**config.mk**
```make
export PLATFORM = ihp-sg13g2
export DESIGN_NAME = control_sequencer
export DESIGN_NICKNAME = d
export VERILOG_FILES = /design/src/rtl/control_sequencer.sv
export SDC_FILE = /design/constraint.sdc
export NUM_CORES = 1
export LEC_CHECK = 0
export BUFFER_PORTS_ARGS = -buffer_cell sg13g2_buf_2
export CAP_MARGIN = 25
export CORE_AREA = 25 25 88 91
export CTS_CLUSTER_DIAMETER = 200
export DETAILED_ROUTE_END_ITERATION = 10
export DIE_AREA = 0 0 113 116
export PLACE_DENSITY = 0.66
export SLEW_MARGIN = 20
export SYNTH_ARGS = -nofsm -noshare
export SYNTH_HDL_FRONTEND = slang
export SYNTH_SLANG_ARGS = --single-unit
```
**constraint.sdc**
```tcl
create_clock -name Clock -period 2 [get_ports Clock]
set_input_delay 0.5 -clock Clock [delete_from_list [all_inputs] [get_ports Clock]]
set_output_delay 0.5 -clock Clock [all_outputs]
set_load 0.02 [all_outputs]
```
**src/rtl/control_sequencer.sv**
```systemverilog
`default_nettype none
// =============================================================================
// Module   : control_sequencer
// Desc     : Moore control sequencer driving the 32-bit datapath strobes through
//            fetch (T0-T2) and execute (T3-T7). Optional macro MEM_WAIT_EN adds
//            a mem_ready port that stretches the memory-access states.
// Revision : 1.0 - initial release
// =============================================================================
module control_sequencer #(
    parameter int OPCODE_W = 5,
    parameter int ALU_OP_W = 5
) (
    input  logic                Clock,
    input  logic                Clear,
    input  logic [31:0]         IR,
    input  logic                CON_FF,
`ifdef MEM_WAIT_EN
    input  logic                mem_ready,
`endif
    output logic                PCout,
    output logic                ZLowout,
    output logic                MDRout,
    output logic                BAout,
    output logic                Cout,
    output logic                R_out,
    output logic                MAR_enable,
    output logic                MDR_enable,
    output logic                MDR_read,
    output logic                IR_enable,
    output logic                Y_enable,
    output logic                ZLowIn,
    output logic                PC_enable,
    output logic                R_in,
    output logic                IncPC,
    output logic                CON_enable,
    output logic                RAM_write,
    output logic                Gra,
    output logic                Grb,
    output logic                Grc,
    output logic [ALU_OP_W-1:0] alu_op,
    output logic                run
);

    localparam logic [OPCODE_W-1:0] c_OP_LD   = OPCODE_W'(5'b00000);
    localparam logic [OPCODE_W-1:0] c_OP_ST   = OPCODE_W'(5'b00010);
    localparam logic [OPCODE_W-1:0] c_OP_ADD  = OPCODE_W'(5'b00011);
    localparam logic [OPCODE_W-1:0] c_OP_SUB  = OPCODE_W'(5'b00100);
    localparam logic [OPCODE_W-1:0] c_OP_AND  = OPCODE_W'(5'b00101);
    localparam logic [OPCODE_W-1:0] c_OP_OR   = OPCODE_W'(5'b00110);
    localparam logic [OPCODE_W-1:0] c_OP_ADDI = OPCODE_W'(5'b01011);
    localparam logic [OPCODE_W-1:0] c_OP_BR   = OPCODE_W'(5'b10011);
    localparam logic [OPCODE_W-1:0] c_OP_JR   = OPCODE_W'(5'b10100);
    localparam logic [OPCODE_W-1:0] c_OP_HALT = OPCODE_W'(5'b11011);

    typedef enum logic [3:0] {
        S_T0     = 4'd0,
        S_T1     = 4'd1,
        S_T2     = 4'd2,
        S_T3     = 4'd3,
        S_T4     = 4'd4,
        S_T5     = 4'd5,
        S_T6     = 4'd6,
        S_T7     = 4'd7,
        S_HALTED = 4'd8
    } state_t;

    state_t state_q;
    state_t state_d;

    logic [OPCODE_W-1:0] w_op;
    logic                w_unused_ir;
    logic                w_mem_ok;
    logic                w_is_ld;
    logic                w_is_st;
    logic                w_is_mem;
    logic                w_is_rtype;
    logic                w_is_addi;
    logic                w_is_br;
    logic                w_is_jr;

    assign w_op        = IR[31 -: OPCODE_W];
    assign w_unused_ir = ^IR[31-OPCODE_W:0];

`ifdef MEM_WAIT_EN
    assign w_mem_ok = mem_ready;
`else
    assign w_mem_ok = 1'b1;
`endif

    assign w_is_ld    = (w_op == c_OP_LD);
    assign w_is_st    = (w_op == c_OP_ST);
    assign w_is_mem   = w_is_ld | w_is_st;
    assign w_is_rtype = (w_op == c_OP_ADD) | (w_op == c_OP_SUB) |
                        (w_op == c_OP_AND) | (w_op == c_OP_OR);
    assign w_is_addi  = (w_op == c_OP_ADDI);
    assign w_is_br    = (w_op == c_OP_BR);
    assign w_is_jr    = (w_op == c_OP_JR);

    // Memory states (T1, ld T6, st T7) hold until the memory reports done.
    always_comb begin
        state_d = state_q;
        case (state_q)
            S_T0: state_d = S_T1;
            S_T1: if (w_mem_ok) state_d = S_T2;
            S_T2: state_d = S_T3;
            S_T3: begin
                if (w_op == c_OP_HALT)
                    state_d = S_HALTED;
                else if (w_is_mem | w_is_rtype | w_is_addi | w_is_br)
                    state_d = S_T4;
                else
                    state_d = S_T0;
            end
            S_T4: state_d = S_T5;
            S_T5: state_d = (w_is_mem | w_is_br) ? S_T6 : S_T0;
            S_T6: begin
                if (w_is_st)
                    state_d = S_T7;
                else if (w_is_ld) begin
                    if (w_mem_ok) state_d = S_T7;
                end else
                    state_d = S_T0;
            end
            S_T7: if (!w_is_st || w_mem_ok) state_d = S_T0;
            S_HALTED: state_d = S_HALTED;
            default: state_d = S_T0;
        endcase
    end

    always_ff @(posedge Clock) begin
        if (Clear)
            state_q <= S_T0;
        else
            state_q <= state_d;
    end

    // Strobes decode from state and opcode; Clear blanks everything immediately.
    always_comb begin
        PCout      = 1'b0;
        ZLowout    = 1'b0;
        MDRout     = 1'b0;
        BAout      = 1'b0;
        Cout       = 1'b0;
        R_out      = 1'b0;
        MAR_enable = 1'b0;
        MDR_enable = 1'b0;
        MDR_read   = 1'b0;
        IR_enable  = 1'b0;
        Y_enable   = 1'b0;
        ZLowIn     = 1'b0;
        PC_enable  = 1'b0;
        R_in       = 1'b0;
        IncPC      = 1'b0;
        CON_enable = 1'b0;
        RAM_write  = 1'b0;
        Gra        = 1'b0;
        Grb        = 1'b0;
        Grc        = 1'b0;
        alu_op     = '0;
        run        = 1'b0;
        if (!Clear) begin
            run = (state_q != S_HALTED);
            case (state_q)
                S_T0: begin
                    PCout      = 1'b1;
                    MAR_enable = 1'b1;
                    IncPC      = 1'b1;
                    ZLowIn     = 1'b1;
                end
                S_T1: begin
                    ZLowout    = 1'b1;
                    PC_enable  = 1'b1;
                    MDR_read   = 1'b1;
                    MDR_enable = 1'b1;
                end
                S_T2: begin
                    MDRout    = 1'b1;
                    IR_enable = 1'b1;
                end
                S_T3: begin
                    if (w_is_mem) begin
                        Grb      = 1'b1;
                        BAout    = 1'b1;
                        Y_enable = 1'b1;
                    end else if (w_is_rtype | w_is_addi) begin
                        Grb      = 1'b1;
                        R_out    = 1'b1;
                        Y_enable = 1'b1;
                    end else if (w_is_br) begin
                        Gra        = 1'b1;
                        R_out      = 1'b1;
                        CON_enable = 1'b1;
                    end else if (w_is_jr) begin
                        Gra       = 1'b1;
                        R_out     = 1'b1;
                        PC_enable = 1'b1;
                    end
                end
                S_T4: begin
                    if (w_is_mem | w_is_addi) begin
                        Cout   = 1'b1;
                        ZLowIn = 1'b1;
                        alu_op = ALU_OP_W'(c_OP_ADD);
                    end else if (w_is_rtype) begin
                        Grc    = 1'b1;
                        R_out  = 1'b1;
                        ZLowIn = 1'b1;
                        alu_op = ALU_OP_W'(w_op);
                    end else if (w_is_br) begin
                        PCout    = 1'b1;
                        Y_enable = 1'b1;
                    end
                end
                S_T5: begin
                    if (w_is_mem) begin
                        ZLowout    = 1'b1;
                        MAR_enable = 1'b1;
                    end else if (w_is_rtype | w_is_addi) begin
                        ZLowout = 1'b1;
                        Gra     = 1'b1;
                        R_in    = 1'b1;
                    end else if (w_is_br) begin
                        Cout   = 1'b1;
                        ZLowIn = 1'b1;
                        alu_op = ALU_OP_W'(c_OP_ADD);
                    end
                end
                S_T6: begin
                    if (w_is_ld) begin
                        MDR_read   = 1'b1;
                        MDR_enable = 1'b1;
                    end else if (w_is_st) begin
                        Gra        = 1'b1;
                        R_out      = 1'b1;
                        MDR_enable = 1'b1;
                    end else if (w_is_br && CON_FF) begin
                        ZLowout   = 1'b1;
                        PC_enable = 1'b1;
                    end
                end
                S_T7: begin
                    if (w_is_ld) begin
                        MDRout = 1'b1;
                        Gra    = 1'b1;
                        R_in   = 1'b1;
                    end else if (w_is_st) begin
                        RAM_write = 1'b1;
                    end
                end
                default: ;
            endcase
        end
    end

endmodule
`default_nettype wire

```
# Word-level counts from Yosys, hierarchy flattened
# Index checks and enable logic that the tools add are counted.
# classes
addsub	0
n_mul	0
div_mod_pow	0
magnitude_cmp	0
n_eq_ne	18
shifts	0
n_mux	83
bitwise_logic	10
n_reduce_logical	3
# ops
operator	n
1-bit 2-to-1 mux	57
4-bit one-hot mux with 8 select lines	1
4-bit by 3-bit equality test with 1-bit output (second input constant)	4
1-bit one-hot mux with 2 select lines	8
5-bit by 3-bit equality test with 1-bit output (second input constant)	3
5-bit equality test (second input constant)	3
5-bit 2-to-1 mux	3
3-bit 2-to-1 mux	4
1-bit one-hot mux with 3 select lines	4
5-bit by 2-bit equality test with 1-bit output (second input constant)	2
1-bit OR	10
5-bit one-hot mux with 2 select lines	1
4-bit by 2-bit equality test with 1-bit output (second input constant)	2
2-bit 2-to-1 mux	3
5-bit by 4-bit equality test with 1-bit output (second input constant)	1
5-bit logical NOT	1
4-bit by 1-bit equality test with 1-bit output (second input constant)	1
4-bit equality test (second input constant)	1
4-bit logical NOT	1
4-bit 2-to-1 mux	1
4-bit != test (second input constant)	1
1-bit one-hot mux with 4 select lines	1
1-bit logical AND	1
# word_totals
reg_bits	4
latch_bits	0
mem_bits_rw	0
mem_bits_ro	0
input_bits	35
out_inout_bits	26
word_cells	115
n_memories	0

# Depth between registers and ports, before layout
# Gate-level depths: netlist of the first run.
# logic_depth
ltp_word	10
ltp_mapped	6
mapped_depth_nobuf	4

# Worst setup path before layout of the first run
# No wires, ideal clock.
# synth_path
path_type	input to output
from	in Clear
to	out ZLowIn
arrival_time_ps	1241
setup_slack_ps	259
cell_stages	4
n_path_buf	1
path_cell_list	buf_2 or4_2 a21oi_1 or3_1
# synth_between
elab_chain_len	1
# synth_rtl
item	line	source
start, declared	14	input logic Clear,
1-bit 2-to-1 mux	161	if (!Clear) begin
end, declared	31	output logic ZLowIn,
# Every way passes these cells.

# Final worst setup path of the first run
# layout_path
from	in IR[31]
to	out Gra
# layout_between
elab_chain_len	9
# layout_rtl
item	line	source
start, declared	15	input logic [31:0] IR,
5-bit by 2-bit equality test with 1-bit output / 5-bit by 3-bit equality test with 1-bit output (equally long branches)	93	assign w_is_rtype = (w_op == c_OP_ADD) | (w_op == c_OP_SUB) |
1-bit OR (2 in a row)	93	
1-bit OR	94	(w_op == c_OP_AND) | (w_op == c_OP_OR);
1-bit OR	185, 218	
1-bit 2-to-1 mux, on equally long branches	218, 185	
1-bit 2-to-1 mux, on equally long branches	215, 181	
1-bit one-hot mux with 4 select lines *	163	case (state_q)
1-bit 2-to-1 mux *	161	
end, declared	37	output logic Gra,
# Mark *: on every way between the ends. The rest lies on a longest branch, timed or not.

==> results.toml, run 1 <==
[placed_design]
detailed_place_hpwl_mm = 3.32
dp.cells = 157
gp_routability_congestion = 0.574
detailedPlace.worstSlack_ns = 0.131
buffer_ports.inserted = 31
post_dp_cell_area_mm2 = 0.00159

[clock_tree]
clock_tree_from_tritoncts = "built"
hold_buf_count_cts = 0
cts_setup_buffers = 0
number_of_buffers_added_by_the_clock_tree_synthesis_step = 3
clk-insertion-delay-late_ns = 0.14
clock-root-buffer = "sg13g2_buf_2"
cts.sink_count = 4
clkSlewWorstSetupHoldPaths_ns = 0.03
cts_max_path_buffers = 2
htree_levels = 1
cts_repair_resize_count = 0

[global_routing]
grt_overflow = 0
antenna_found_initial = 0
grt_start_max_net_pins = 9
track_usage = 0.0416
grt_first_pass_wirelength_mm = 6.16
first_global_vias = 930

[finish]
top_regs = "state_q (4)"
fillerInstances = 279
max_flop_register = "state_q"
final_nets = 197
design_area_mm2 = 0.00162
finalNonFillerCells = 160
final_util = 0.404
drive_above_1_share = 0.250
largest_register_ff_count = 4
antenna_cells_inserted = 0
flow.area_growth_from_synthesis_pct = 22.2

[power]
leakagePower_nw = 154
totalPowerFinal_mw = 0.249
vdd_drop_max_mv = 0.339
power_density_mw_per_mm2 = 154

[route]
avgViaCountPerCell = 5.88
drtPass1Iterations = 4
iteration_0_drc_count_of_the_detailed_router = 68
totalWireLength_mm = 3.88
drt.antenna.violating_nets = 0
drt_drc_violations_left = 0
detail_route.wl_per_cell_um = 24.3
detailroute.via_count = 940

[sta]
layout_setup_ws_ns = 0.122
report.final.setup_viol = 0
report.final.hold_viol_count = 0
timing.hold.ws_ns = 0.372
rsz0062_at_grt = "no"
finClkSkew_ns = 0.00353
fmaxAchievable_ghz = 0.532
setup-tns-final_ns = 0
period_utilization = 0.939
pins_over_their_fanout_limit = 0
tightest_slew_ns = 0.259
drv_slew = 0
max_slew_margin = 0.897
fin_crit_ns = 1.88

[yosys]
synth_largest_type_area_fraction = 0.148
syn-cell-area_mm2 = 0.00133
yosys_warnings = 1
ys_seq_elements = 4
ys_seq_area_frac = 0.148
synth-main-ff-cell = "sg13g2_dfrbpq_1"
yosysTopAreaCell = "sg13g2_dfrbpq_1"
synth.distinct_cells = 32
syn-instance-count = 120
synthTopCellsByArea = "sg13g2_dfrbpq_1 (15%), sg13g2_nor2_1 (6.6%), sg13g2_a21oi_1 (6.2%)"
synthMostInstantiatedCell = "sg13g2_nor2_1"
mean_instance_size_in_the_synthesized_netlist_um2 = 11.1
netlist_top_cells_count = "sg13g2_nor2_1 (12), sg13g2_a21oi_1 (9), sg13g2_inv_1 (8), sg13g2_nand2b_1 (8), sg13g2_o21ai_1 (7)"

[die]
floorplan.rows = 17
die_area_mm2 = 0.0131
n_tap_cell = 0
die_h_um = 116
start_util = 0.331
design.core.area_mm2 = 0.00401
die_width_um = 113
ioPinCount = 61

[setup_path]
critical_path_class = "input port to output port"
critPathRequiredTime_ns = 1.50
setup.worst_path.end_class = "output port"
worst_setup_path_start_kind = "input port"
worstPathMaxFanout = 7
worstPathArrival_ns = 1.38

[run]
max-cap-violations = 0

[run_status]
run_status = "complete, no violations"

[hold_path]
hp-class = "register to register"
cell type report:
type / count / area (um2) / share of cell area
multi-input combinational: 97 / 949 / 0.586
timing repair buffer: 42 / 361 / 0.223
sequential: 4 / 196 / 0.121
inverter: 8 / 43.5 / 0.0269
tie: 6 / 43.5 / 0.0269
clock buffer: 3 / 27.2 / 0.0168
kinds of logic after synthesis:
family                    after synthesis  share of synthesized area
and+or+nand+nor                        72                      0.523
AOI/OAI and AO/OA                      24                      0.182
buffers and inverters                  17                      0.126
DFF                                     4                      0.148
other                                   2                     0.0109
xor gates and xnor gates                1                     0.0109
worst paths after layout:
path | start | end | slack (ns) | cells after the start
worst max register to register | state_q[1] | state_q[3] | 0.96 | 5
worst max-delay path | IR[31] | Gra | 0.12 | 6
worst min-delay path | state_q[2] | state_q[3] | 0.37 | 1
worst min register to register | state_q[2] | state_q[3] | 0.37 | 1
power breakdown:
part           switching [mW]  internal [mW]
combinational          0.0529         0.0321
sequential            0.00304          0.112
clock                  0.0195         0.0292
worst max-delay path: stages:
cell	delay, ns
sg13g2_buf_2	0.09
sg13g2_or4_1	0.31
sg13g2_nor2_1	0.12
sg13g2_nand4_1	0.17
sg13g2_nand3_1	0.08
sg13g2_buf_2	0.11
per-layer routing:
layer | vias up | global-route usage | wire, um
Metal5 | - | 0 | 0
Metal4 | 0 | 0 | 103
Metal3 | 27 | 0.0658 | 1740
Metal2 | 420 | 0.104 | 2040
Metal1 | 493 | - | -
cell usage in the layout, fill, tap and decap left out:
cell type / n
sg13g2_and3_1: 1
sg13g2_a221oi_1: 1
sg13g2_dfrbpq_1: 4
sg13g2_nand4_1: 3
sg13g2_nand2b_2: 1
sg13g2_buf_1: 11
sg13g2_nand3b_1: 3
sg13g2_nor4_1: 4
sg13g2_nor3_1: 6
sg13g2_buf_2: 34
sg13g2_a21o_1: 3
sg13g2_and2_1: 5
sg13g2_nor3_2: 2
sg13g2_tiehi: 4
sg13g2_or3_1: 2
sg13g2_tielo: 2
sg13g2_or4_2: 1
sg13g2_nand2b_1: 8
sg13g2_nand3_1: 6
sg13g2_a22oi_1: 4
sg13g2_xnor2_1: 1
sg13g2_nor2b_1: 6
sg13g2_or2_1: 4
sg13g2_o21ai_1: 7
sg13g2_nand2_1: 5
sg13g2_nor2_2: 2
sg13g2_a21oi_1: 9
sg13g2_nor2_1: 12
sg13g2_or4_1: 1
sg13g2_inv_1: 8
Note: power is estimated with default switching activity, not from simulation.
==> run 2: changes to the inputs <==
--- a/config.mk
+++ b/config.mk
@@ -7,11 +7,11 @@
 export LEC_CHECK = 0
 export BUFFER_PORTS_ARGS = -buffer_cell sg13g2_buf_2
 export CAP_MARGIN = 25
-export CORE_AREA = 25 25 88 91
+export CORE_AREA = 18 18 81 84
 export CTS_CLUSTER_DIAMETER = 200
 export DETAILED_ROUTE_END_ITERATION = 10
-export DIE_AREA = 0 0 113 116
-export PLACE_DENSITY = 0.66
+export DIE_AREA = 0 0 99 102
+export PLACE_DENSITY = 0.68
 export SLEW_MARGIN = 20
 export SYNTH_ARGS = -nofsm -noshare
 export SYNTH_HDL_FRONTEND = slang
==> constraint.sdc (replaced) <==
create_clock -name Clock -period 1.71 [get_ports Clock]
set_input_delay 0.4275 -clock Clock [delete_from_list [all_inputs] [get_ports Clock]]
set_output_delay 0.4275 -clock Clock [all_outputs]
set_load 0.02 [all_outputs]
==> run 2 against run 1 <==
Power is 20% higher. Clock power grew 16%. Core utilization increased by 2.3 points. Sequential share of layout area down 0.64 points. First-iteration DRC count up 110%. Cell count rose by 4.4%. Via count increased by 3.8%. Setup slack lost 0.075 ns. Worst hold slack better by 0.054 ns. Global-route usage grew 1.3 points. Largest power group unchanged.
==> results.toml, run 2 (synthesis results as in run 1) <==
[run_status]
run_status = "complete, no violations"

[die]
start_util = 0.331
design.core.area_mm2 = 0.00401
n_tap_cell = 0
ioPinCount = 61
floorplan.rows = 17
die_h_um = 102
die_width_um = 99
die_area_mm2 = 0.0101

[setup_path]
setup.worst_path.end_class = "output port"
worstPathArrival_ns = 1.24
cp_cell_instances = "buf_8 > or4_1 > nor3_2 > a22oi_1 > nand3b_1 > buf_2"
crit_slowest_cell = "sg13g2_or4_1"
buf_inv_stages_crit_path = 2
timing.rr.end = "state_q[3]"
r2r-start = "state_q[1]"
r2r_slack_ns = 0.78
critical-path-max-stage-delay_ns = 0.28
worstPathMaxFanout = 7
critical_path_class = "input port to output port"
critPathRequiredTime_ns = 1.28
crit_family = "simple AND/OR/NAND/NOR gates"
worst_setup_path_start_kind = "input port"
reg2regPathDepth = 4

[sta]
pins_over_their_fanout_limit = 0
period_utilization = 0.972
timing.hold.ws_ns = 0.426
fin_crit_ns = 1.66
setup-tns-final_ns = 0
tightest_slew_ns = 0.229
max_slew_margin = 0.909
report.final.setup_viol = 0
report.final.hold_viol_count = 0
drv_slew = 0
layout_setup_ws_ns = 0.0472
rsz0062_at_grt = "no"
finClkSkew_ns = 0.00398
fmaxAchievable_ghz = 0.601

[power]
leakagePower_nw = 148
vdd_drop_max_mv = 0.521
totalPowerFinal_mw = 0.299
power_density_mw_per_mm2 = 175

[route]
drt.antenna.violating_nets = 0
detail_route.wl_per_cell_um = 23.2
drtPass1Iterations = 4
drt_drc_violations_left = 0
detailroute.via_count = 976
avgViaCountPerCell = 5.84
totalWireLength_mm = 3.88
iteration_0_drc_count_of_the_detailed_router = 144

[global_routing]
grt_overflow = 0
antenna_found_initial = 0
grt_first_pass_wirelength_mm = 6.27
first_global_vias = 987
track_usage = 0.0548
grt_start_max_net_pins = 9

[placed_design]
buffer_ports.inserted = 31
post_dp_cell_area_mm2 = 0.00164
gp_routability_congestion = 0.587
detailedPlace.worstSlack_ns = 0.0264
detailed_place_hpwl_mm = 3.25
dp.cells = 163

[clock_tree]
clk-insertion-delay-late_ns = 0.14
cts_max_path_buffers = 2
number_of_buffers_added_by_the_clock_tree_synthesis_step = 3
cts.sink_count = 4
clkSlewWorstSetupHoldPaths_ns = 0.03
hold_buf_count_cts = 0
htree_levels = 1
clock-root-buffer = "sg13g2_buf_2"
clock_tree_from_tritoncts = "built"

[finish]
layout.cells.most_common = "sg13g2_buf_2"
fillerInstances = 284
mostFrequentLayoutCells = "sg13g2_buf_2 (32), sg13g2_buf_1 (17), sg13g2_nor2_1 (11)"
max_flop_register = "state_q"
flow.area_growth_from_synthesis_pct = 29.0
design_area_mm2 = 0.00171
register_area_um2 = 196
antenna_cells_inserted = 0
final_nets = 204
final_util = 0.427
top_regs = "state_q (4)"
drive_above_1_share = 0.251
finalNonFillerCells = 167
footprint_of_the_multi_input_gates_um2 = 953
largest_register_ff_count = 4

[run]
max-cap-violations = 0

[hold_path]
min_delay_path_depth = 1
hold_start = "state_q[3]"
hp-class = "register to register"
min_to = "state_q[0]"
==> run 2: worst max path at each step <==
| stage | startpoint | endpoint | slack, ns | depth (start not counted) |
|---|---|---|---|---|
| 3_5_place_dp | IR[27] | Gra | 0.03 | 6 |
| 3_3_place_gp | IR[27] | Gra | 0.02 | 6 |
| 4_1_cts | IR[27] | Gra | 0.02 | 6 |
| 2_1_floorplan | Clear | ZLowIn | 0.11 | 4 |
| 6_report | IR[30] | R_out | 0.05 | 6 |
| 5_1_grt | state_q[3] | ZLowIn | 0.004 | 5 |
==> run 2: layer usage <==
| metal | part of all wire | global-route usage | routed length, um |
|---|---|---|---|
| Metal5 | 0 | 0 | 0 |
| Metal4 | 0.053 | 0.00141 | 205 |
| Metal3 | 0.41 | 0.0773 | 1600 |
| Metal2 | 0.54 | 0.148 | 2080 |
==> run 2: report_power, final <==
group | internal (mW) | switching [mW]
Clock | 0.0342 | 0.0226
Combinational | 0.0437 | 0.0626
Sequential | 0.131 | 0.00457
Total | 0.209 | 0.0897
==> run 2: final cells by class <==
cell class / count / area share
flip-flops and latches: 4 / 0.115
repair buffers: 49 / 0.262
inverters: 8 / 0.0255
clock buffers: 3 / 0.0159
tie cells: 6 / 0.0255
multi-input cells: 97 / 0.557
==> run 2: repair_timing <==
action / 4_1_cts / 5_1_grt
setup endpoints to repair: 0 / 10
resized for setup: 0 / 5
setup buffers: 0 / 1
==> run 3: changes to the inputs <==
--- a/config.mk
+++ b/config.mk
@@ -11,7 +11,7 @@
 export CTS_CLUSTER_DIAMETER = 200
 export DETAILED_ROUTE_END_ITERATION = 10
 export DIE_AREA = 0 0 99 102
-export PLACE_DENSITY = 0.68
+export PLACE_DENSITY = 0.8
 export SLEW_MARGIN = 20
 export SYNTH_ARGS = -nofsm -noshare
 export SYNTH_HDL_FRONTEND = slang
==> run 3 against run 2 <==
Clock skew shrank 0.0022 ns. Non-clock buffer count grew 1. Via count shrank 1.6%. Sequential power is essentially flat. Fmax grew 0.88%. Worst hold slack lost 0.027 ns. Sequential share of layout area grew 0.20 points. Cell count grew 0.60%. Highest routed layer unchanged.
==> results.toml, run 3 (synthesis results as in run 1) <==
[power]
leakagePower_nw = 148
vdd_drop_max_mv = 0.379
power_density_mw_per_mm2 = 176

[setup_path]
critPathRequiredTime_ns = 1.28
critical_path.most_common_cell = "sg13g2_buf_2"
r2r-start = "state_q[1]"
worst_setup_path_start_kind = "input port"
setup.worst_path.end_class = "output port"
worstPathMaxFanout = 6
crit_slowest_cell = "sg13g2_or4_1"
r2r_slack_ns = 0.77
cp_cell_instances = "buf_2 > or4_1 > nor3_2 > a22oi_1 > nand3_1 > buf_2"
reg2regPathDepth = 4
worstPathArrival_ns = 1.22
critical-path-max-stage-delay_ns = 0.28
critical_path_class = "input port to output port"
timing.rr.end = "state_q[3]"

[hold_path]
min_to = "state_q[0]"
hold_start = "state_q[3]"
min_delay_path_depth = 1
hp-class = "register to register"

[die]
die_h_um = 102
design.core.area_mm2 = 0.00401
die_area_mm2 = 0.0101
n_tap_cell = 0
die_width_um = 99
ioPinCount = 61
floorplan.rows = 17
start_util = 0.331

[sta]
pins_over_their_fanout_limit = 0
fmaxAchievable_ghz = 0.607
rsz0062_at_grt = "no"
finClkSkew_ns = 0.00179
layout_setup_ws_ns = 0.0617
tightest_slew_ns = 0.193
fin_crit_ns = 1.65
max_slew_margin = 0.923
setup-tns-final_ns = 0
period_utilization = 0.964
drv_slew = 0
report.final.setup_viol = 0
report.final.hold_viol_count = 0

[finish]
drive_above_1_share = 0.244
layout.cells.most_common = "sg13g2_buf_2"
mostFrequentLayoutCells = "sg13g2_buf_2 (34), sg13g2_buf_1 (19), sg13g2_nor2_1 (11)"
largest_register_ff_count = 4
flow.area_growth_from_synthesis_pct = 26.8
top_regs = "state_q (4)"
final_nets = 205
max_flop_register = "state_q"
final_util = 0.419
antenna_cells_inserted = 0

[clock_tree]
clk-insertion-delay-late_ns = 0.14
number_of_buffers_added_by_the_clock_tree_synthesis_step = 3
hold_buf_count_cts = 0
htree_levels = 1
clock-root-buffer = "sg13g2_buf_2"
clkSlewWorstSetupHoldPaths_ns = 0.03
cts.sink_count = 4
cts_max_path_buffers = 2
clock_tree_from_tritoncts = "built"

[route]
totalWireLength_mm = 3.59
iteration_0_drc_count_of_the_detailed_router = 107
drt_drc_violations_left = 0
detail_route.wl_per_cell_um = 21.4
avgViaCountPerCell = 5.71
wl_metal3_mm = 1.69
drtPass1Iterations = 4
detailroute.via_count = 960
routedLengthmetal2_mm = 1.82
dr_wl_metal4_um = 74
drt.antenna.violating_nets = 0

[global_routing]
antenna_found_initial = 0
grt_first_pass_wirelength_mm = 5.60
grt_start_max_net_pins = 9
track_usage = 0.0494
first_global_vias = 952
grt_overflow = 0

[run]
max-cap-violations = 0

[placed_design]
detailed_place_hpwl_mm = 2.92
gp_routability_congestion = 0.539
buffer_ports.inserted = 31
detailedPlace.worstSlack_ns = 0.0380

[run_status]
run_status = "complete, no violations"
-- run 3: repair_timing --
action / CTS / global route
setup buffers: 0 / 5
endpoints found under the hold margin: 0 / 0
resized for setup: 0 / 1
endpoints found under the setup margin: 0 / 5
-- run 3: routing by layer --
layer   vias up  GRT usage  share of wire
Metal1      509          -              -
Metal2      435      0.121           0.51
Metal3       16     0.0803           0.47
Metal4        0          0          0.021
Metal5        -          0              0
-- run 3: cell type report --
type	count	area (um2)
Clock buffer	3	27.2
Fill cell	287	2330
Inverter	8	43.5
Multi-Input combinational cell	97	953
Sequential cell	4	196
Tie cell	6	43.5
Timing Repair Buffer	50	419
-- run 3: worst max-delay path by stage --
stage,endpoint,startpoint,slack [ns],cells after the start
2_1_floorplan,ZLowIn,Clear,0.11,4
3_3_place_gp,Gra,IR[31],0.04,6
3_5_place_dp,Gra,IR[31],0.04,6
4_1_cts,Gra,IR[31],0.04,6
5_1_grt,R_in,Clear,0.004,7
6_report,Gra,IR[27],0.06,6
-- run 3: per-stage QoR --
step | instances | hold slack (ns) | cell area, um2 | total power, mW
floorplan | 124 | 0.326 | 1360 | 0.206
finish | 168 | 0.399 | 1680 | 0.295
detailed placement | 160 | 0.385 | 1610 | 0.234
global placement | 160 | 0.379 | 1610 | 0.233
CTS | 163 | 0.390 | 1640 | 0.292
global route | 168 | 0.418 | 1680 | 0.310
-- run 3: critical path: cells and delay by family --
| family | cells | cell delay, ns |
|---|---|---|
| AO/OA/AOI/OAI | 1 | 0.12 |
| AND/OR/NAND/NOR | 3 | 0.49 |
| buffers and inverters | 2 | 0.18 |
-- run 3: power by group --
| group | switching, mW | internal, mW |
|---|---|---|
| combinational | 0.0613 | 0.0397 |
| clock | 0.0240 | 0.0342 |
| sequential | 0.00486 | 0.131 |
| total | 0.0902 | 0.205 |
